==> src/rtl/mult_pkg.sv <==
// Shared widths and state encoding for the 4-bit multiplier family and its MAC wrapper.
package mult_pkg;

    localparam int OPND_W = 4;
    localparam int PROD_W = 8;

    typedef enum logic [1:0] {
        ACCUM = 2'd0,
        DRAIN = 2'd1,
        HOLD  = 2'd2
    } mac_state_t;

endpackage

==> src/rtl/multiplier_4bits_version9.sv <==
// Combinational 4x4 unsigned multiplier built as a shift-and-add array.
module multiplier_4bits_version9
    import mult_pkg::*;
(
    input  logic [OPND_W-1:0] a,
    input  logic [OPND_W-1:0] b,
    output logic [PROD_W-1:0] product
);

    // Sum one shifted copy of a for every set bit of b.
    always_comb begin
        // NOTE: the default assignment first keeps every path driven, so no latch is inferred.
        product = '0;
        for (int i = 0; i < OPND_W; i++) begin
            if (b[i]) begin
                product = product + (PROD_W'(a) << i);
            end
        end
    end

endmodule

==> src/rtl/mult4_mac_accumulator.sv <==
// Streaming MAC stage: registers operand pairs, multiplies them, and accumulates
// COUNT_N products into one result presented on a valid/ready output.
module mult4_mac_accumulator
    import mult_pkg::*;
#(
    parameter int ACC_W   = 12,
    parameter int COUNT_N = 4
) (
    input  logic              clk,
    input  logic              rst_n,
    input  logic              in_valid,
    output logic              in_ready,
    input  logic [OPND_W-1:0] in_a,
    input  logic [OPND_W-1:0] in_b,
    output logic              out_valid,
    input  logic              out_ready,
    output logic [ACC_W-1:0]  out_sum,
    output logic              out_overflow,
    output logic              busy
);

    localparam int CNT_W = $clog2(COUNT_N + 1);
    localparam logic [CNT_W-1:0] COUNT_MAX  = CNT_W'(COUNT_N);
    localparam logic [CNT_W-1:0] COUNT_LAST = CNT_W'(COUNT_N - 1);

    // Reject configurations the datapath cannot represent.
    if (ACC_W < PROD_W) begin : g_bad_acc_w
        $error("mult4_mac_accumulator: ACC_W must be >= 8");
    end
    if (COUNT_N < 1) begin : g_bad_count_n
        $error("mult4_mac_accumulator: COUNT_N must be >= 1");
    end

    mac_state_t        state;
    logic [CNT_W-1:0]  acc_cnt;
    logic [CNT_W-1:0]  acc_cnt2;
    logic [ACC_W-1:0]  acc;
    logic              sticky_ovf;
    logic              s1_valid;
    logic [OPND_W-1:0] s1_a;
    logic [OPND_W-1:0] s1_b;
    logic [PROD_W-1:0] product;
    logic [ACC_W:0]    sum_next;
    logic              xfer;

    assign in_ready = (state == ACCUM) && (acc_cnt < COUNT_MAX);
    assign xfer     = in_valid && in_ready;
    assign busy     = (state != ACCUM) || (acc_cnt != '0);

    // Running sum with the carry out of ACC_W kept in the top bit.
    assign sum_next = {1'b0, acc} + {{(ACC_W + 1 - PROD_W){1'b0}}, product};

    multiplier_4bits_version9 u_mult (
        .a       (s1_a),
        .b       (s1_b),
        .product (product)
    );

    // Stage-1 operand registers capture each accepted pair.
    // NOTE: pure data registers are not reset; s1_valid qualifies them, so their reset value is never used.
    always_ff @(posedge clk) begin
        if (xfer) begin
            s1_a <= in_a;
            s1_b <= in_b;
        end
    end

    // Stage-1 valid flag marks a pair waiting to be accumulated.
    always_ff @(posedge clk or negedge rst_n) begin
        if (!rst_n) begin
            s1_valid <= 1'b0;
        end else begin
            s1_valid <= xfer;
        end
    end

    // Group control FSM, accumulator and registered result port.
    always_ff @(posedge clk or negedge rst_n) begin
        if (!rst_n) begin
            state        <= ACCUM;
            acc          <= '0;
            sticky_ovf   <= 1'b0;
            acc_cnt      <= '0;
            acc_cnt2     <= '0;
            out_valid    <= 1'b0;
            out_sum      <= '0;
            out_overflow <= 1'b0;
        end else begin
            // NOTE: non-blocking updates; the group-close clears below deliberately override these increments.
            if (xfer) begin
                acc_cnt <= acc_cnt + 1'b1;
            end
            if (s1_valid) begin
                acc        <= sum_next[ACC_W-1:0];
                sticky_ovf <= sticky_ovf | sum_next[ACC_W];
                acc_cnt2   <= acc_cnt2 + 1'b1;
            end

            case (state)
                ACCUM: begin
                    if (xfer && (acc_cnt == COUNT_LAST)) begin
                        state <= DRAIN;
                    end
                end
                DRAIN: begin
                    if (s1_valid && (acc_cnt2 == COUNT_LAST)) begin
                        out_sum      <= sum_next[ACC_W-1:0];
                        out_overflow <= sticky_ovf | sum_next[ACC_W];
                        out_valid    <= 1'b1;
                        acc          <= '0;
                        sticky_ovf   <= 1'b0;
                        acc_cnt      <= '0;
                        acc_cnt2     <= '0;
                        state        <= HOLD;
                    end
                end
                HOLD: begin
                    if (out_ready) begin
                        out_valid <= 1'b0;
                        state     <= ACCUM;
                    end
                end
                default: begin
                    state <= ACCUM;
                end
            endcase
        end
    end

endmodule

==> config.mk <==
export PLATFORM = ihp-sg13g2
export DESIGN_NAME = mult4_mac_accumulator
export DESIGN_NICKNAME = d
export VERILOG_FILES = /design/src/rtl/mult_pkg.sv /design/src/rtl/multiplier_4bits_version9.sv /design/src/rtl/mult4_mac_accumulator.sv
export SDC_FILE = /design/constraint.sdc
export NUM_CORES = 1
export LEC_CHECK = 0
export CORE_ASPECT_RATIO = 1.25
export CORE_UTILIZATION = 57
export CTS_CLUSTER_DIAMETER = 200
export DETAILED_ROUTE_END_ITERATION = 6
export DONT_BUFFER_PORTS = 1
export PLACE_DENSITY = 0.77
export SYNTH_ARGS = -nofsm -noshare
export SYNTH_HDL_FRONTEND = slang
export SYNTH_SLANG_ARGS = --single-unit
==> constraint.sdc <==
create_clock -name clk -period 2.1 [get_ports clk]
set_input_delay 0.21 -clock clk [delete_from_list [all_inputs] [get_ports clk]]
set_output_delay 0.21 -clock clk [all_outputs]
set_load 0.02 [all_outputs]
==> results.cfg <==
[sta]
timing.fmax_mhz = 406
final_period_minus_worst_setup_slack_ns = 2.46
timing.hold.ws_ns = 0.0565
hold_violations = 0
worst_slew_pin_slew_ns = 0.258
worst_setup_margin_ns = -0.363
setup-tns-final_ns = -2.64
rsz0062_at_grt = yes
max_fanout_violation_count = 0
setup_violations = 16
fin_worst_skew_ns = 0.0119
maxSlewHeadroom = 0.897
drv_slew = 0
final_min_period_over_clock_period = 1.17

[power_and_ir_drop]
net_switching_fraction_of_the_power = 0.132
vdd.ir_drop.worst_mv = 4.14
power.density_mw_per_mm2 = 197
power_frac_seq = 0.757
share_comb_of_total_power = 0.001
clockPowerShare = 0.242
power.leakage_nw = 236
total_switching_power_uw = 193
internal-power_mw = 1.27

[routing]
routedLengthmetal2_mm = 6.89
routed-wl-metal4_mm = 1.23
detailroute.wirelength.metal3_mm = 4.69
avgRoutedWirePerCell_um = 21.3
drtIter0Drc = 320
vias_per_cell = 6.21
drcViolationCount = 0
antenna_violating_nets_post_route = 0
route.vias.total = 3732
drt_wl_total_mm = 12.8
dr.pass1.iters = 5

[setup_path]
timing.critical_path.required_ns = 2.21
critical_path.startpoint_type = flip-flop
cp_max_fo = 5
crit_path_end_kind = flip-flop
critPathArrivalTime_ns = 2.58
critical_path.max_stage_delay_ns = 0.24
cpMaxStageDelayCell = sg13g2_dfrbpq_2
crit_type = flip-flop to flip-flop
path_common_cell = sg13g2_buf_1

[floorplanning]
initial_core_util = 0.590
floorplan.die_area_mm2 = 0.0195
floorplan.rows = 30
core_area_mm2 = 0.0106
die_w_um = 129
tapCellCount = 0
fp.dieH_um = 152
io_pins = 28

[logic_synthesis]
yosys.cell_types.count = 33
postSynthCellCount = 449
post_synthesis_compound_gate_area_fraction = 0.164
combinational_family_with_the_most_area_after_synthesis = simple AND/OR/NAND/NOR gates
yosys_most_used_dff = sg13g2_dfrbpq_1
total_standard_cell_area_after_synthesis_mm2 = 0.00623
synthXorXnorAreaFrac = 0.0512
synth_seq_area_share = 0.346
muxShareOfSynthArea = 0.0175
postSynthRegisterBits = 44
postSynthAreaPerCell_um2 = 13.9
post_synth_and_or_nand_nor_area_fraction = 0.315
yosys_warnings = 1

[layout]
final_common_cell = sg13g2_buf_1
num-fill-cells = 527
n_antenna_cell = 0
multiInputGateArea_mm2 = 0.00346
layout_common_cells = sg13g2_buf_1 (135), sg13g2_nand2_1 (49), sg13g2_nor2_1 (47), sg13g2_o21ai_1 (41), sg13g2_dfrbpq_1 (38)
net_total_in_the_final_layout = 611
register_area_mm2 = 0.00217
layout-drive-gt1-share = 0.130
design_area_mm2 = 0.00743
area_growth_pct = 19.2
stdcell_count = 601

[placement]
pre_cts_ws_ns = -0.243
placed_cells_incl_taps = 533
dpl-instance-area_mm2 = 0.00666
placement.io_buffers = 0
dp_hpwl_mm = 9.04
globalplace.congestion = 0.484

[global_route]
grt_first_pass_wirelength_mm = 19.6
globalRoute.busiestLayer = Metal2
metal3_usage = 0.114
grt_start_max_net_pins = 37
metal4_usage_grt = 0.00484
globalRouteOverflowTotal = 0
overall_fraction_of_global_route_tracks_in_use = 0.0864
grt_use_metal2 = 0.239
first_global_vias = 3269
antenna_found_initial = 0

[cts]
cts.htree.levels = 3
clock_tree.root_cell = sg13g2_buf_4
cts_inserted_buffers = 9
numClockSinks = 44
cts.reportedPaths.clkPinSlew_ns = 0.05
clock_tree.buffer_depth = 2
tritoncts = done
clock_latency_ns = 0.24

[status]
violated_checks = negative setup slack
outcome = finished, violations left

[worst_hold_path]
hold_path_class = primary input to flip-flop

[run]
cap_violations = 0
per-layer routing:
layer / part of all wire / up-vias
Metal1: - / 1869
Metal2: 0.54 / 1653
Metal3: 0.37 / 210
Metal4: 0.096 / 0
Metal5: 0 / -
sequential cells by signal, summed over array words and instances, names as in the netlist:
register,count
acc,12
s1_a,4
out_sum,12
s1_b,4
acc_cnt2,3
acc_cnt,3
sticky_ovf,1
s1_valid,1
out_overflow,1
out_valid,1
state,2
per-stage QoR:
step           total power [mW]   util
2_1_floorplan              1.12      -
3_3_place_gp               1.12  0.631
3_5_place_dp               1.12  0.631
4_1_cts                    1.47  0.677
5_1_grt                    1.51  0.704
6_report                   1.46  0.704
logic make-up (layout without fill, tap and decap cells):
| family | count (synthesis) | in the layout |
|---|---|---|
| other | 1 | 8 |
| xor gates and xnor gates | 22 | 22 |
| buffers and inverters | 59 | 204 |
| AOI/OAI and AO/OA | 100 | 100 |
| muxes | 6 | 6 |
| DFF | 44 | 44 |
| and+or+nand+nor | 217 | 217 |
worst paths after layout:
kind	startpoint	to	slack (ns)	depth (start not counted)
max	s1_a[0]	acc[0]	-0.36	28
min	out_ready	state[1]	0.06	1
max reg2reg	s1_a[0]	acc[0]	-0.36	28
min reg2reg	acc_cnt2[1]	acc_cnt2[1]	0.28	1
max in group asynchronous	rst_n	acc[8]	2.00	0
min in group asynchronous	rst_n	acc[7]	0.07	0
cell usage after synthesis, types with 11 or more instances:
| library cell | instances | area (um^2) |
|---|---|---|
| sg13g2_buf_1 | 21 | 152 |
| sg13g2_nor2_1 | 47 | 341 |
| sg13g2_dfrbpq_1 | 44 | 2160 |
| sg13g2_a21oi_1 | 29 | 263 |
| sg13g2_o21ai_1 | 41 | 372 |
| sg13g2_inv_1 | 12 | 65.3 |
| sg13g2_nor2b_1 | 11 | 99.8 |
| sg13g2_and2_1 | 18 | 163 |
| sg13g2_buf_8 | 12 | 283 |
| sg13g2_xnor2_1 | 16 | 232 |
| sg13g2_nand2_1 | 49 | 356 |
| sg13g2_nand3_1 | 17 | 154 |
| sg13g2_a221oi_1 | 13 | 189 |
| sg13g2_nand4_1 | 16 | 174 |
| sg13g2_nand2b_1 | 12 | 109 |
cell type report:
type | instances | area share
Inverter | 15 | 0.0122
Clock inverter | 4 | 0.00293
Tie cell | 8 | 0.00781
Timing Repair Buffer | 176 | 0.202
Sequential cell | 44 | 0.292
Clock buffer | 9 | 0.0176
Multi-Input combinational cell | 345 | 0.466
power groups by stage:
stage | Sequential, mW | Clock [mW] | Combinational, mW
CTS | 1.11 | 0.365 | 0.00147
detailed placement | 1.12 | 0 | 0.00146
floorplan | 1.12 | 0 | 0.00145
global route | 1.11 | 0.398 | 0.00240
finish | 1.11 | 0.355 | 0.00194
global placement | 1.12 | 0 | 0.00146
worst max-delay path, delay by kind of cell (launching register included):
family / cells / cell delay (ns)
xor+xnor: 1 / 0.11
simple gates: 3 / 0.27
buf+inv: 24 / 1.75
flops: 1 / 0.24
what timing repair did:
item,4_1_cts,5_1_grt
setup buffers,26,31
gates cloned,0,0
setup endpoints to repair,14,14
hold buffers,0,0
hold endpoints to repair,0,0
pin swaps,35,21
resized for setup,31,10
No activity file was read; power rests on OpenSTA's default activity.
